==> src/rtl/fsk_frame_rx.sv <==
// FSK frame receiver: counts line edges per bit window to recover 9-bit even-parity words
// and delivers the data byte on a valid/ready handshake.
// Optional build macro FSK_RX_STATS_EN adds saturating good_cnt / perr_cnt outputs.
module fsk_frame_rx #(
   parameter int unsigned F0_HALF     = 8,
   parameter int unsigned F1_HALF     = 4,
   parameter int unsigned BIT_CYCLES  = 64,
   parameter int unsigned EDGE_THRESH = 12,
   parameter int unsigned MIN_EDGES   = 4,
   parameter int unsigned IDLE_CYCLES = 128
) (
   input  logic       clk,
   input  logic       reset,
   input  logic       fsk_in,
   output logic [7:0] data_out,
   output logic       valid,
   input  logic       ready,
   output logic       parity_err,
   output logic       frame_err,
   output logic       overrun
`ifdef FSK_RX_STATS_EN
   ,
   output logic [15:0] good_cnt,
   output logic [15:0] perr_cnt
`endif
);

   localparam int unsigned WinW   = $clog2(BIT_CYCLES);
   localparam int unsigned EdgeW  = $clog2(BIT_CYCLES + 1);
   localparam int unsigned QuietW = $clog2(IDLE_CYCLES + 1);

   localparam logic [WinW-1:0]   WinLast   = WinW'(BIT_CYCLES - 1);
   localparam logic [EdgeW-1:0]  EdgeMax   = '1;
   localparam logic [EdgeW-1:0]  EdgeOne   = EdgeW'(1);
   localparam logic [EdgeW-1:0]  OneThresh = EdgeW'(EDGE_THRESH);
   localparam logic [EdgeW-1:0]  MinEdges  = EdgeW'(MIN_EDGES);
   localparam logic [QuietW-1:0] QuietMax  = QuietW'(IDLE_CYCLES);

   // Nominal tone edge counts must straddle the decision threshold.
   if ((BIT_CYCLES / F0_HALF) >= EDGE_THRESH || (BIT_CYCLES / F0_HALF) < MIN_EDGES ||
       (BIT_CYCLES / F1_HALF) < EDGE_THRESH) begin : g_bad_tone_params
      $error("fsk_frame_rx: tone half-periods do not fit EDGE_THRESH/MIN_EDGES");
   end

   typedef enum logic [1:0] {StIdle, StRecv, StCheck} state_e;

   state_e            state_q, state_d;
   logic [1:0]        sync_q, sync_d;
   logic              line_prev_q, line_prev_d;
   logic [QuietW-1:0] quiet_q, quiet_d;
   logic [WinW-1:0]   win_q, win_d;
   logic [EdgeW-1:0]  edge_cnt_q, edge_cnt_d;
   logic [3:0]        bit_cnt_q, bit_cnt_d;
   logic [8:0]        word_q, word_d;
   logic [7:0]        data_q, data_d;
   logic              valid_q, valid_d;
   logic              perr_q, perr_d;
   logic              ferr_q, ferr_d;
   logic              ovr_q, ovr_d;
   logic              edge_det;
   logic              good_frame;

   assign edge_det = sync_q[1] ^ line_prev_q;

   // Next-state: synchronizer, idle qualification, per-window edge counting, word check.
   always_comb begin
      state_d     = state_q;
      sync_d      = {sync_q[0], fsk_in};
      line_prev_d = sync_q[1];
      quiet_d     = quiet_q;
      win_d       = win_q;
      edge_cnt_d  = edge_cnt_q;
      bit_cnt_d   = bit_cnt_q;
      word_d      = word_q;
      data_d      = data_q;
      valid_d     = valid_q;
      perr_d      = 1'b0;
      ferr_d      = 1'b0;
      ovr_d       = ovr_q;
      good_frame  = 1'b0;

      if (valid_q && ready) begin
         valid_d = 1'b0;
      end

      unique case (state_q)
         StIdle: begin
            if (edge_det) begin
               quiet_d = '0;
               if (quiet_q == QuietMax) begin
                  state_d    = StRecv;
                  bit_cnt_d  = '0;
                  win_d      = '0;
                  edge_cnt_d = EdgeOne;
               end
            end else if (quiet_q != QuietMax) begin
               quiet_d = quiet_q + QuietW'(1);
            end
         end
         StRecv: begin
            win_d = win_q + WinW'(1);
            if (edge_det && edge_cnt_q != EdgeMax) begin
               edge_cnt_d = edge_cnt_q + EdgeOne;
            end
            if (win_q == WinLast) begin
               word_d = {word_q[7:0], (edge_cnt_q >= OneThresh)};
               if (edge_cnt_q < MinEdges) begin
                  ferr_d  = 1'b1;
                  state_d = StIdle;
                  quiet_d = '0;
               end else begin
                  // A boundary-cycle edge belongs to the next window.
                  win_d      = '0;
                  edge_cnt_d = edge_det ? EdgeOne : '0;
                  bit_cnt_d  = bit_cnt_q + 4'd1;
                  if (bit_cnt_q == 4'd8) begin
                     state_d = StCheck;
                  end
               end
            end
         end
         StCheck: begin
            state_d = StIdle;
            quiet_d = '0;
            if (^word_q) begin
               perr_d = 1'b1;
            end else begin
               good_frame = 1'b1;
               if (!valid_q || ready) begin
                  data_d  = word_q[8:1];
                  valid_d = 1'b1;
               end else begin
                  ovr_d = 1'b1;
               end
            end
         end
         default: state_d = StIdle;
      endcase
   end

   // State register with synchronous reset.
   always_ff @(posedge clk) begin
      if (reset) begin
         state_q     <= StIdle;
         sync_q      <= '0;
         line_prev_q <= 1'b0;
         quiet_q     <= '0;
         win_q       <= '0;
         edge_cnt_q  <= '0;
         bit_cnt_q   <= '0;
         word_q      <= '0;
         data_q      <= '0;
         valid_q     <= 1'b0;
         perr_q      <= 1'b0;
         ferr_q      <= 1'b0;
         ovr_q       <= 1'b0;
      end else begin
         state_q     <= state_d;
         sync_q      <= sync_d;
         line_prev_q <= line_prev_d;
         quiet_q     <= quiet_d;
         win_q       <= win_d;
         edge_cnt_q  <= edge_cnt_d;
         bit_cnt_q   <= bit_cnt_d;
         word_q      <= word_d;
         data_q      <= data_d;
         valid_q     <= valid_d;
         perr_q      <= perr_d;
         ferr_q      <= ferr_d;
         ovr_q       <= ovr_d;
      end
   end

   assign data_out   = data_q;
   assign valid      = valid_q;
   assign parity_err = perr_q;
   assign frame_err  = ferr_q;
   assign overrun    = ovr_q;

`ifdef FSK_RX_STATS_EN
   logic [15:0] good_cnt_q, good_cnt_d;
   logic [15:0] perr_cnt_q, perr_cnt_d;

   // Saturating frame statistics; overrun drops still count as good frames.
   always_comb begin
      good_cnt_d = good_cnt_q;
      perr_cnt_d = perr_cnt_q;
      if (good_frame && good_cnt_q != 16'hFFFF) begin
         good_cnt_d = good_cnt_q + 16'd1;
      end
      if (perr_d && perr_cnt_q != 16'hFFFF) begin
         perr_cnt_d = perr_cnt_q + 16'd1;
      end
   end

   // Statistics registers.
   always_ff @(posedge clk) begin
      if (reset) begin
         good_cnt_q <= '0;
         perr_cnt_q <= '0;
      end else begin
         good_cnt_q <= good_cnt_d;
         perr_cnt_q <= perr_cnt_d;
      end
   end

   assign good_cnt = good_cnt_q;
   assign perr_cnt = perr_cnt_q;
`endif

endmodule

==> config.mk <==
export PLATFORM = asap7
export DESIGN_NAME = fsk_frame_rx
export DESIGN_NICKNAME = d
export VERILOG_FILES = /design/src/rtl/fsk_frame_rx.sv
export SDC_FILE = /design/constraint.sdc
export NUM_CORES = 1
export LEC_CHECK = 0
export BUFFER_PORTS_ARGS = -buffer_cell BUFx4_ASAP7_75t_R
export CORE_ASPECT_RATIO = 1.4
export CORE_MARGIN = 1.2
export CORE_UTILIZATION = 57
export CORNER = BC
export DETAILED_ROUTE_END_ITERATION = 8
export HOLD_SLACK_MARGIN = 2.0
export PLACE_DENSITY = 0.76
export SLEW_MARGIN = 5
export SYNTH_ARGS = -nofsm -noshare
export SYNTH_HDL_FRONTEND = slang
export SYNTH_SLANG_ARGS = --single-unit
==> constraint.sdc <==
# times in ps, capacitances in fF
create_clock -name clk -period 290 [get_ports clk]
set_input_delay 0 -clock clk [delete_from_list [all_inputs] [get_ports clk]]
set_output_delay 0 -clock clk [all_outputs]
set_load 2 [all_outputs]
-- Yosys cells after proc, flatten, opt, wreduce, memory -nomap -nowiden
Index checks and enable logic that the tools add are counted.
- flip-flop bits (word level): 51
- output and inout bits: 12
- bits of input ports: 4
- logic and storage cells: 90
- $lt $le $gt $ge: 2
- $add $sub $neg: 4
- bitwise operators: 6
- equal/unequal tests: 14
- multiplexer cells: 34
- reductions and logical operators: 17
- operators by type and width (kind ; number):
    2-to-1 mux 7 bit ; 5
    2-to-1 mux 8 bit ; 4
    2-to-1 mux 6 bit ; 4
    case mux 8 bit (3 select lines) ; 1
    2-to-1 mux 4 bit ; 4
    case mux 7 bit (2 select lines) ; 1
    case mux 6 bit (2 select lines) ; 1
    2-to-1 mux 2 bit ; 5
    inequality test 2 bit, second input constant ; 5
    AND reduction 3 bit ; 3
    XOR reduction 9 bit ; 1
    adder 8 x 1 -> 8 bit, second input constant ; 1
    == test 8 bit, second input constant ; 1
    inequality test 8 bit, second input constant ; 1
    case mux 4 bit (2 select lines) ; 1
    AND reduction 4 bit ; 2
    adder 7 x 1 -> 7 bit, second input constant ; 1
    >= comparator 7 x 4 -> 1 bit, second input constant ; 1
    less-than comparator 7 x 3 -> 1 bit, second input constant ; 1
    2-to-1 mux 1 bit ; 7
    inequality test 7 bit, second input constant ; 1
    adder 6 x 1 -> 6 bit, second input constant ; 1
    == test 6 bit, second input constant ; 1
    inequality test 3 bit, second input constant ; 2
    17 further kinds ; 22

-- Longest topological paths before layout
Gate-level depths: netlist of run 1.
- depth in word-level cells: 6
- depth in mapped cells: 8
- gate-level depth less buffers: 6

-- Worst setup path after synthesis of run 1
Ideal clock, no wire load.
- path kind: reg2reg
- start point: reg edge_cnt_q[2]
- end point: reg quiet_q[4]
- stages on the path, launching flop included: 7
- library setup time: 15.3 ps
- required time: 274.7 ps
- arrival time: 208.0 ps
- period minus slack after synthesis: 223.3 ps
- buffers on the path: 0
- setup slack: 66.7 ps
- cells stage by stage: DFFHQNx1 -> AND5x2 -> AND5x2 -> OAI22x1 -> OR5x1 -> NAND2x1 -> OA211x2
- cells in the longest elaborated chain, start to end: 3
- RTL lines (element ; RTL line ; source):
    start, declared ; 52 ; logic [EdgeW-1:0] edge_cnt_q, edge_cnt_d;
    start signal, assigned ; 163 ; edge_cnt_q <= edge_cnt_d;
    less-than comparator 7 x 3 -> 1 bit ; 107 ; if (edge_cnt_q < MinEdges) begin
    inequality test 2 bit (no line) ; n/a ;
    AND reduction 4 bit (no line) ; n/a ;
    end signal, assigned ; 161 ; quiet_q <= quiet_d;
    end, declared ; 50 ; logic [QuietW-1:0] quiet_q, quiet_d;
Every way passes these cells.
A chain may end at the register's enable or synchronous reset.

-- Worst setup path after layout of run 1
- start point: reg quiet_q[0]
- end point: reg win_q[4]
- cells in the longest elaborated chain, start to end: 3
- RTL lines (element ; RTL line ; source):
    == test 8 bit ; 90 ; if (quiet_q == QuietMax) begin
    inequality test 2 bit (no line) ; n/a ;
    AND reduction 3 bit (no line) ; n/a ;
    end signal, assigned ; 162 ; win_q <= win_d;
    end, declared ; 51 ; logic [WinW-1:0] win_q, win_d;
Every way passes these cells.

==> results of run 1 <==
-- how the worst max path moves through the flow --
stage	to	startpoint	slack (ps)
5_1_grt	win_q[4]	quiet_q[0]	41
6_report	win_q[4]	quiet_q[0]	48
2_1_floorplan	quiet_q[4]	edge_cnt_q[2]	67
3_3_place_gp	win_q[4]	quiet_q[0]	50
4_1_cts	win_q[4]	quiet_q[0]	48
3_5_place_dp	win_q[4]	quiet_q[0]	48
-- cells by family (layout without fill, tap and decap cells) --
family                 Yosys count  in the layout  synth area share (%)
AO/OA/AOI/OAI                   48             48                 16.28
AND/OR/NAND/NOR                108            108                 30.22
flip-flops                      51             51                 40.40
buffers and inverters           43             63                 6.495
XOR/XNOR                        15             15                 6.614
-- power by group --
group,leakage (nW),internal (W),switching (W),total (W)
logic,16.2,0.00000895,0.0000101,0.0000191
registers,8.40,0.000266,0.00000311,0.000269
clock network,0.359,0.0000321,0.0000862,0.000118
total,24.9,0.000307,0.0000994,0.000406
-- per-layer routing --
metal / share of wire (%) / track usage, %
M2: 37 / 12.05
M3: 57 / 15.75
M4: 3.9 / 1.609
M5: 2.2 / 1.870
M6: 0 / 0
M7: 0 / 0
-- Yosys cell counts, types with 2 or more instances --
library cell	number	share of area, %
INVx1	32	3.8
OR2x4	2	0.63
OR4x1	7	1.9
AND3x1	13	3.1
AOI21x1	4	1.3
BUFx2	7	1.4
AND2x2	13	3.1
AND5x2	3	2.4
BUFx6f	2	0.79
NAND2x1	25	5.9
AOI211x1	9	4.3
OR3x1	7	1.7
AO32x1	2	0.63
XNOR2x1	2	0.95
OA21x2	5	1.4
OR5x1	4	1.3
AND4x1	11	3.0
OR2x2	4	0.95
XNOR2x2	10	4.4
AO21x1	4	0.95
XOR2x2	3	1.3
NOR2x1	9	2.1
DFFHQNx1	51	40
NOR3x1	4	1.7
OR4x2	3	0.95
OAI21x1	7	2.2
OA211x2	15	4.8
-- sequential cells by signal (all words and copies together), names as in the netlist --
name,flops
line_prev_q,1
data_out,8
quiet_q,8
win_q,6
overrun,1
sync_q,2
parity_err,1
bit_cnt_q,4
frame_err,1
edge_cnt_q,7
word_q,9
valid,1
state_q,2
-- critical path: stages, from the launching register on --
cell and delay, ps:
DFFHQNx1 59, AND4x1 29, AND5x2 35, OAI21x1 30
OR4x1 40, XOR2x2 27, AND2x2 14
-- timing repair --
item	in CTS	in global routing
endpoints found under the hold margin	19	0
setup endpoints to repair	0	0
hold buffers	8	0
-- layout make-up --
cell class,instances,area (µm²)
fillers,321,21.46
multi-input cells,171,19.55
flip-flops and latches,51,14.87
repair buffers,23,2.114
well taps,68,1.983
inverters,32,1.400
clock buffers,6,0.4374
clock inverters,2,0.1458
-- through the flow --
stage	setup slack, ps	cell area (µm²)	cells	total power [W]
final	47.91	40.50	353	0.0004062
after global routing	40.83	40.50	353	0.0004158
after CTS	48.02	40.50	353	0.0004083
after detailed placement	47.77	39.34	337	0.0002959
after global placement	49.80	39.34	337	0.0002958
after floorplan	66.68	36.81	265	0.0002947
==> flow_metrics.env, run 1 <==
export IMPL_status="finished, final reports clean"
export IMPL_hp_class="in -> reg"
export IMPL_fin_nets=288
export IMPL_post_cts_setup_buffers=0
export IMPL_cts_resized_gates=0
export IMPL_reg2reg_from="quiet_q[0]"
export IMPL_clock_fmax_ghz=4.131
export IMPL_cts_buffers=5
export IMPL_r2r_slack_ps=48
export IMPL_tritoncts="built"
export IMPL_htree_levels=2
export IMPL_vias_per_cell=6.331
export IMPL_async_flop_share_pct=0
export IMPL_syn_avg_cell_area_um2=0.1389
export IMPL_synthesis_nets=269
export IMPL_cts_root_buf="BUFx2"
export IMPL_setup_tns_final_ps=0
export IMPL_area_growth_syn_to_layout_pct=10.02
export IMPL_powerDensity_nw_per_um2=10030
export IMPL_place_port_buffers=15
export IMPL_clock_skew_final_ps=4.518
export IMPL_die_w_um=9.192
export IMPL_ios=16
export IMPL_yosysWarnings=1
export IMPL_wirelength_um=543
export IMPL_ir_drop_mv=2.931
export IMPL_drtAntennaViolNets=0
export IMPL_ys_seq_elements=51
export IMPL_cp_data_required_time_ps=325
export IMPL_die_h_um=11.91
export IMPL_setup_violations_final=0
export IMPL_critical_path_class="reg -> reg"
export IMPL_crit_arrival_ps=277
export IMPL_reg2reg_depth=6
export IMPL_final_common_cell="DFFHQNx1"
export IMPL_relSlewSlack_pct=77.16
export IMPL_route_m4_wl_um=21
export IMPL_place_gp_congestion=0.5220
export IMPL_layout_drive_gt1_share_pct=31.93
export IMPL_die_area_um2=109.5
export IMPL_yosysUniqueCellTypes=34
export IMPL_min_from="reset"
export IMPL_grt_pass1_wl_um=947
export IMPL_drc=0
export IMPL_dr_wl_m3_um=307
export IMPL_rsz0062_at_grt="false"
export IMPL_grt_max_degree=17
export IMPL_layout_common_cells="DFFHQNx1, INVx1, NAND2x1, OA211x2, BUFx4"
export IMPL_grt_overflow_total=0
export IMPL_initialDrtViolationCount=46
export IMPL_endpoint_kind="register"
export IMPL_routedWlPerCell_um=1.538
export IMPL_min_path_cells=5
export IMPL_drt_m2_wl_um=202
export IMPL_num_antenna_cells=0
export IMPL_first_global_vias=2203
export IMPL_syn_area_um2=36.82
export IMPL_ys_flop_type="DFFHQNx1"
export IMPL_leakage_nw=24.95
export IMPL_row_count=34
export IMPL_final_util_pct=65.36
export IMPL_synth_cells=265
export IMPL_cts_sinks=51
export IMPL_fin_crit_ps=242.1
export IMPL_crit_path_start_kind="register"
export IMPL_clk_transition_reported_paths_ps=35
export IMPL_track_usage_pct=6.524
export IMPL_cts_buffer_depth=2
export IMPL_drv_slew=0
export IMPL_start_util_pct=59.41
export IMPL_core_um2=61.97
export IMPL_hold_end="parity_err"
export IMPL_post_route_period_util_pct=83.48
export IMPL_via_count=2235
export IMPL_hold_violations=0
export IMPL_worst_pin_slew_ps=73.09
export IMPL_max_cap_violations=0
export IMPL_dp_hpwl_um=410
export IMPL_synth_yosys_seq_area_share_pct=40.40
export IMPL_dr_pass1_iters=4
export IMPL_clk_latency_ps=42
export IMPL_cp_max_fo=12
export IMPL_hold_ws_ps=4.217
export IMPL_r2r_end="win_q[4]"
No activity file was read; power rests on OpenSTA's default activity.
==> inputs of run 2 (changes only) <==
--- a/config.mk
+++ b/config.mk
@@ -5,14 +5,15 @@
 export SDC_FILE = /design/constraint.sdc
 export NUM_CORES = 1
 export LEC_CHECK = 0
+export ABC_AREA = 1
 export BUFFER_PORTS_ARGS = -buffer_cell BUFx4_ASAP7_75t_R
 export CORE_ASPECT_RATIO = 1.4
 export CORE_MARGIN = 1.2
-export CORE_UTILIZATION = 57
+export CORE_UTILIZATION = 55
 export CORNER = BC
 export DETAILED_ROUTE_END_ITERATION = 8
 export HOLD_SLACK_MARGIN = 2.0
-export PLACE_DENSITY = 0.76
+export PLACE_DENSITY = 0.77
 export SLEW_MARGIN = 5
 export SYNTH_ARGS = -nofsm -noshare
 export SYNTH_HDL_FRONTEND = slang
==> constraint.sdc (replaced) <==
# times in ps, capacitances in fF
create_clock -name clk -period 208 [get_ports clk]
set_input_delay 0 -clock clk [delete_from_list [all_inputs] [get_ports clk]]
set_output_delay 0 -clock clk [all_outputs]
set_load 2 [all_outputs]
==> flow_metrics.env, run 2 <==
export IMPL_status="finished, final reports clean"
export IMPL_crit_chain="NOR2x2 > AND2x4 > NAND2x2 > NOR2x1 > AO21x2 > NAND2x2 > NOR2x2 > INVx3 > NAND2x1 > AOI21x1"
export IMPL_ys_flop_type="DFFHQNx1"
export IMPL_clk_transition_reported_paths_ps=38
export IMPL_htree_levels=2
export IMPL_grt_pass1_wl_um=1167
export IMPL_start_util_pct=57.32
export IMPL_vias_per_cell=6.023
export IMPL_tritoncts="built"
export IMPL_initialDrtViolationCount=45
export IMPL_yosysUniqueCellTypes=32
export IMPL_synthesis_nets=351
export IMPL_place_gp_congestion=0.5358
export IMPL_hold_violations=0
export IMPL_leakage_nw=35.42
export IMPL_first_global_vias=2729
export IMPL_drtAntennaViolNets=0
export IMPL_critical_path_class="reg -> reg"
export IMPL_endpoint_kind="register"
export IMPL_die_w_um=9.944
export IMPL_cts_buffers=5
export IMPL_clk_latency_ps=45
export IMPL_final_cells=476
export IMPL_clock_fmax_ghz=4.911
export IMPL_cts_buffer_depth=2
export IMPL_max_cap_violations=0
export IMPL_fin_ws_ps=4.390
export IMPL_yosysMostFrequentCell="INVx1"
export IMPL_relSlewSlack_pct=72.52
export IMPL_dp_cells=453
export IMPL_row_count=38
export IMPL_fillers=429
export IMPL_place_port_buffers=15
export IMPL_fin_nets=403
export IMPL_die_h_um=12.96
export IMPL_crit_arrival_ps=236
export IMPL_grt_overflow_total=0
export IMPL_hp_class="in -> reg"
export IMPL_num_antenna_cells=0
export IMPL_powerDensity_nw_per_um2=12710
export IMPL_cp_slowest_cell="DFFHQNx1"
export IMPL_setup_violations_final=0
export IMPL_cp_data_required_time_ps=240
export IMPL_grt_max_degree=26
export IMPL_cts_sinks=51
export IMPL_synth_commonest_cells="INVx1, DFFHQNx1, NAND2x1"
export IMPL_syn_avg_cell_area_um2=0.1263
export IMPL_post_route_period_util_pct=97.89
export IMPL_dr_pass1_iters=2
export IMPL_layout_drive_gt1_share_pct=34.75
export IMPL_async_flop_share_pct=0
export IMPL_syn_area_um2=43.83
export IMPL_synthTopCellsByArea="DFFHQNx1, NAND2x1, AOI21x1"
export IMPL_synth_yosys_seq_area_share_pct=33.93
export IMPL_yosys_area_top_type="DFFHQNx1"
export IMPL_die_area_um2=128.9
export IMPL_place_worst_setup_slack_ps=4.967
export IMPL_layout_common_cells="INVx1, DFFHQNx1, NAND2x1, BUFx3, AOI21x1"
export IMPL_ys_seq_elements=51
export IMPL_ir_drop_mv=7.411
export IMPL_drv_slew=0
export IMPL_max_stage_delay_ps=50
export IMPL_crit_path_start_kind="register"
export IMPL_wirelength_um=698
export IMPL_core_um2=76.46
export IMPL_largest_reg_flops=9
export IMPL_drc=0
export IMPL_yosysWarnings=1
export IMPL_top_register="word_q"
export IMPL_worst_pin_slew_ps=87.94
export IMPL_dp_hpwl_um=537.2
export IMPL_via_count=2867
export IMPL_fin_crit_ps=203.6
export IMPL_rsz0062_at_grt="true"
export IMPL_track_usage_pct=6.916
export IMPL_cts_root_buf="BUFx2"
export IMPL_cp_max_fo=8
export IMPL_clock_skew_final_ps=5.115
export IMPL_netlist_area_leader_share_pct=33.93
export IMPL_synth_cells=347
export IMPL_routedWlPerCell_um=1.466
export IMPL_area_growth_syn_to_layout_pct=17.53
export IMPL_ios=16
-- run 2: worst paths after layout --
check	from	end	slack, ps	depth (start not counted)
worst min-delay path	fsk_in	sync_q[0]	5	5
worst max register to register	win_q[1]	quiet_q[3]	4	10
worst min register to register	sync_q[0]	sync_q[1]	35	1
worst max-delay path	win_q[1]	quiet_q[3]	4	10
-- run 2: where the power goes --
part	switching, W	internal (W)	total [W]	leakage (nW)
combinational	0.0000229	0.0000197	0.0000427	26.2
clock	0.000133	0.000106	0.000239	0.817
sequential	0.00000210	0.000371	0.000373	8.44
total	0.000158	0.000496	0.000655	35.4
-- run 2: cell type report --
class                   instances  area [µm²]  area share [%]
repair buffers                 54       4.855           9.425
well taps                      76       2.216           4.302
inverters                      55       2.493           4.840
multi-input cells             232       25.86           50.21
flip-flops and latches         51       14.89           28.90
clock buffers                   6      0.8019           1.557
clock inverters                 2      0.3937          0.7642
-- run 2: metal layers --
metal | wire length [µm] | part of all wire, % | vias to the layer above | global-route usage (%)
M3 | 395 | 57 | 73 | 16.33
M4 | 29 | 4.2 | 16 | 1.820
M7 | 0 | 0 | - | 0
M6 | 0 | 0 | 0 | 0
M1 | - | - | 1225 | -
M5 | 21 | 3.0 | 0 | 2.283
M2 | 251 | 36 | 1553 | 12.80
-- run 2: critical path, delay by kind of cell (launching register included) --
family	cells	cell delay, ps
simple gates	7	90
flops	1	50
compound gates	2	31
buf+inv	1	16
-- run 2: per-stage QoR --
step	util, %	area, µm²	hold WS [ps]	total power, W	TNS [ps]
final	67.37	51.51	4.635	0.0006548	0
after global routing	67.37	51.51	3.173	0.0006691	-6.420
after CTS	66.21	50.62	3.036	0.0006572	0
after detailed placement	63.96	48.90	19.64	0.0004273	0
after global placement	63.96	48.90	19.62	0.0004272	0
after floorplan	-	43.83	2.153	0.0004203	0
-- run 2: logic make-up after synthesis --
| family | count (synthesis) | synth area share [%] |
|---|---|---|
| flops | 51 | 33.93 |
| buf+inv | 64 | 7.352 |
| compound gates | 86 | 21.86 |
| xor+xnor | 18 | 6.587 |
| simple gates | 128 | 30.27 |
-- run 2: what timing repair did --
action,CTS,global route
cloned,0,0
setup buffers,1,8
hold buffers,6,0
endpoints found under the setup margin,2,22
resized for setup,0,5
pin swaps,0,8
endpoints found under the hold margin,20,0
==> inputs of run 3 (changes only) <==
--- a/config.mk
+++ b/config.mk
@@ -9,11 +9,11 @@
 export BUFFER_PORTS_ARGS = -buffer_cell BUFx4_ASAP7_75t_R
 export CORE_ASPECT_RATIO = 1.4
 export CORE_MARGIN = 1.2
-export CORE_UTILIZATION = 55
+export CORE_UTILIZATION = 45
 export CORNER = BC
 export DETAILED_ROUTE_END_ITERATION = 8
 export HOLD_SLACK_MARGIN = 2.0
-export PLACE_DENSITY = 0.77
+export PLACE_DENSITY = 0.65
 export SLEW_MARGIN = 5
 export SYNTH_ARGS = -nofsm -noshare
 export SYNTH_HDL_FRONTEND = slang
==> flow_metrics.env, run 3 (same netlist as run 2, synthesis figures left out) <==
export IMPL_leakage_nw=35.93
export IMPL_row_count=42
export IMPL_drc=0
export IMPL_clock_skew_final_ps=3.452
export IMPL_place_port_buffers=15
export IMPL_crit_path_start_kind="register"
export IMPL_num_antenna_cells=0
export IMPL_dr_pass1_iters=3
export IMPL_start_util_pct=46.78
export IMPL_cts_buffer_depth=2
export IMPL_layout_drive_gt1_share_pct=34.74
export IMPL_die_w_um=10.74
export IMPL_min_from="fsk_in"
export IMPL_fin_crit_ps=199.6
export IMPL_rsz0062_at_grt="false"
export IMPL_htree_levels=2
export IMPL_track_usage_pct=6.114
export IMPL_clock_fmax_ghz=5.011
export IMPL_r2r_end="quiet_q[1]"
export IMPL_worst_pin_slew_ps=117.1
export IMPL_relSlewSlack_pct=63.40
export IMPL_ir_drop_mv=4.287
export IMPL_final_util_pct=55.37
export IMPL_first_global_vias=2782
export IMPL_max_cap_violations=0
export IMPL_routedWlPerCell_um=1.478
export IMPL_area_growth_syn_to_layout_pct=18.36
export IMPL_vias_per_cell=5.860
export IMPL_clk_latency_ps=44
export IMPL_placed_cell_area_um2=49.75
export IMPL_die_h_um=14.08
export IMPL_top_register="word_q"
export IMPL_setup_violations_final=0
export IMPL_fin_area_um2=51.88
export IMPL_largest_reg_flops=9
export IMPL_min_path_cells=5
export IMPL_drv_slew=0
export IMPL_cp_max_fo=8
export IMPL_final_common_cell="INVx1"
export IMPL_endpoint_kind="register"
export IMPL_cts_buffers=5
export IMPL_grt_max_degree=26
export IMPL_hold_end="sync_q[0]"
export IMPL_grt_pass1_wl_um=1181
export IMPL_post_route_period_util_pct=95.95
export IMPL_ios=16
export IMPL_r2r_slack_ps=8
export IMPL_hold_violations=0
export IMPL_crit_arrival_ps=232
export IMPL_powerDensity_nw_per_um2=13400
export IMPL_initialDrtViolationCount=35
export IMPL_via_count=2854
export IMPL_tritoncts="built"
export IMPL_clk_transition_reported_paths_ps=23
export IMPL_fin_nets=406
export IMPL_layout_common_cells="INVx1, DFFHQNx1, NAND2x1, BUFx3, AOI21x1"
export IMPL_place_gp_congestion=0.5529
export IMPL_die_area_um2=151.2
export IMPL_grt_overflow_total=0
export IMPL_reg2reg_from="win_q[0]"
export IMPL_place_worst_setup_slack_ps=0.5713
export IMPL_drtAntennaViolNets=0
export IMPL_core_um2=93.69
export IMPL_status="finished, final reports clean"
export IMPL_fin_ws_ps=8.426
export IMPL_fillers=522
export IMPL_cp_data_required_time_ps=240
export IMPL_dp_hpwl_um=564.5
export IMPL_wirelength_um=720
export IMPL_setup_tns_final_ps=0
export IMPL_reg2reg_depth=10
export IMPL_hp_class="in -> reg"
export IMPL_critical_path_class="reg -> reg"
export IMPL_cts_sinks=51
export IMPL_cts_root_buf="BUFx4"
[run 3: changes by cell type in the layout (fill, tap and decap cells not counted), sizes merged]
cell     change
BUF          +5
CKINVDC      -1
INV          -1
[run 3: final cells by class]
type | count | area, µm² | area share [%]
Multi-Input combinational cell | 232 | 25.73 | 49.61
Inverter | 55 | 2.464 | 4.750
Tap cell | 84 | 2.449 | 4.722
Sequential cell | 51 | 14.89 | 28.70
Timing Repair Buffer | 57 | 5.132 | 9.893
Clock buffer | 8 | 1.210 | 2.333
[run 3: power by group]
part | leakage (nW) | total (W) | internal (W) | switching (W)
Sequential | 8.44 | 0.000373 | 0.000370 | 0.00000277
Combinational | 26.4 | 0.0000434 | 0.0000208 | 0.0000226
Clock | 1.07 | 0.000279 | 0.000155 | 0.000124
Total | 35.9 | 0.000695 | 0.000546 | 0.000149
[run 3: critical path, stage by stage, from the launching register on]
cell and delay [ps]:
DFFHQNx1 46, NOR2x2 13, AND2x4 17, NAND2x2 13
NOR2x1 9, AO21x2 23, NAND2x2 10, NOR2x2 16
INVx2 18, NAND2x1 9, AOI21x1 9
[run 3: routing by layer]
layer  track usage [%]  wire length, µm  vias up
M7                   0                0        -
M6                   0                0        0
M5               1.778               15        0
M4               1.525               33       13
M3               14.65              410       73
M2               11.27              261     1536
M1                   -                -     1232
[run 3: timing repair]
action | 4_1_cts | 5_1_grt
endpoints found under the hold margin | 19 | 0
resized for setup | 0 | 2
setup buffers | 0 | 6
setup endpoints to repair | 0 | 17
hold buffers | 5 | 0
[run 3: worst max-delay path by stage]
stage	start	to	slack [ps]	cells after the start
floorplan	win_q[0]	quiet_q[0]	4	10
global placement	quiet_q[2]	edge_cnt_q[0]	3	7
detailed placement	quiet_q[2]	edge_cnt_q[0]	0.6	7
CTS	quiet_q[2]	edge_cnt_q[0]	2	7
global route	word_q[5]	data_out[4]	0.5	7
finish	win_q[0]	quiet_q[1]	8	10
[run 3: through the flow]
step,hold slack (ps),instances,total power (W)
after global placement,19.55,468,0.0004286
after detailed placement,19.69,468,0.0004288
after global routing,4.525,487,0.0007094
after floorplan,2.153,347,0.0004203
final,5.949,487,0.0006952
after CTS,5.332,481,0.0006966
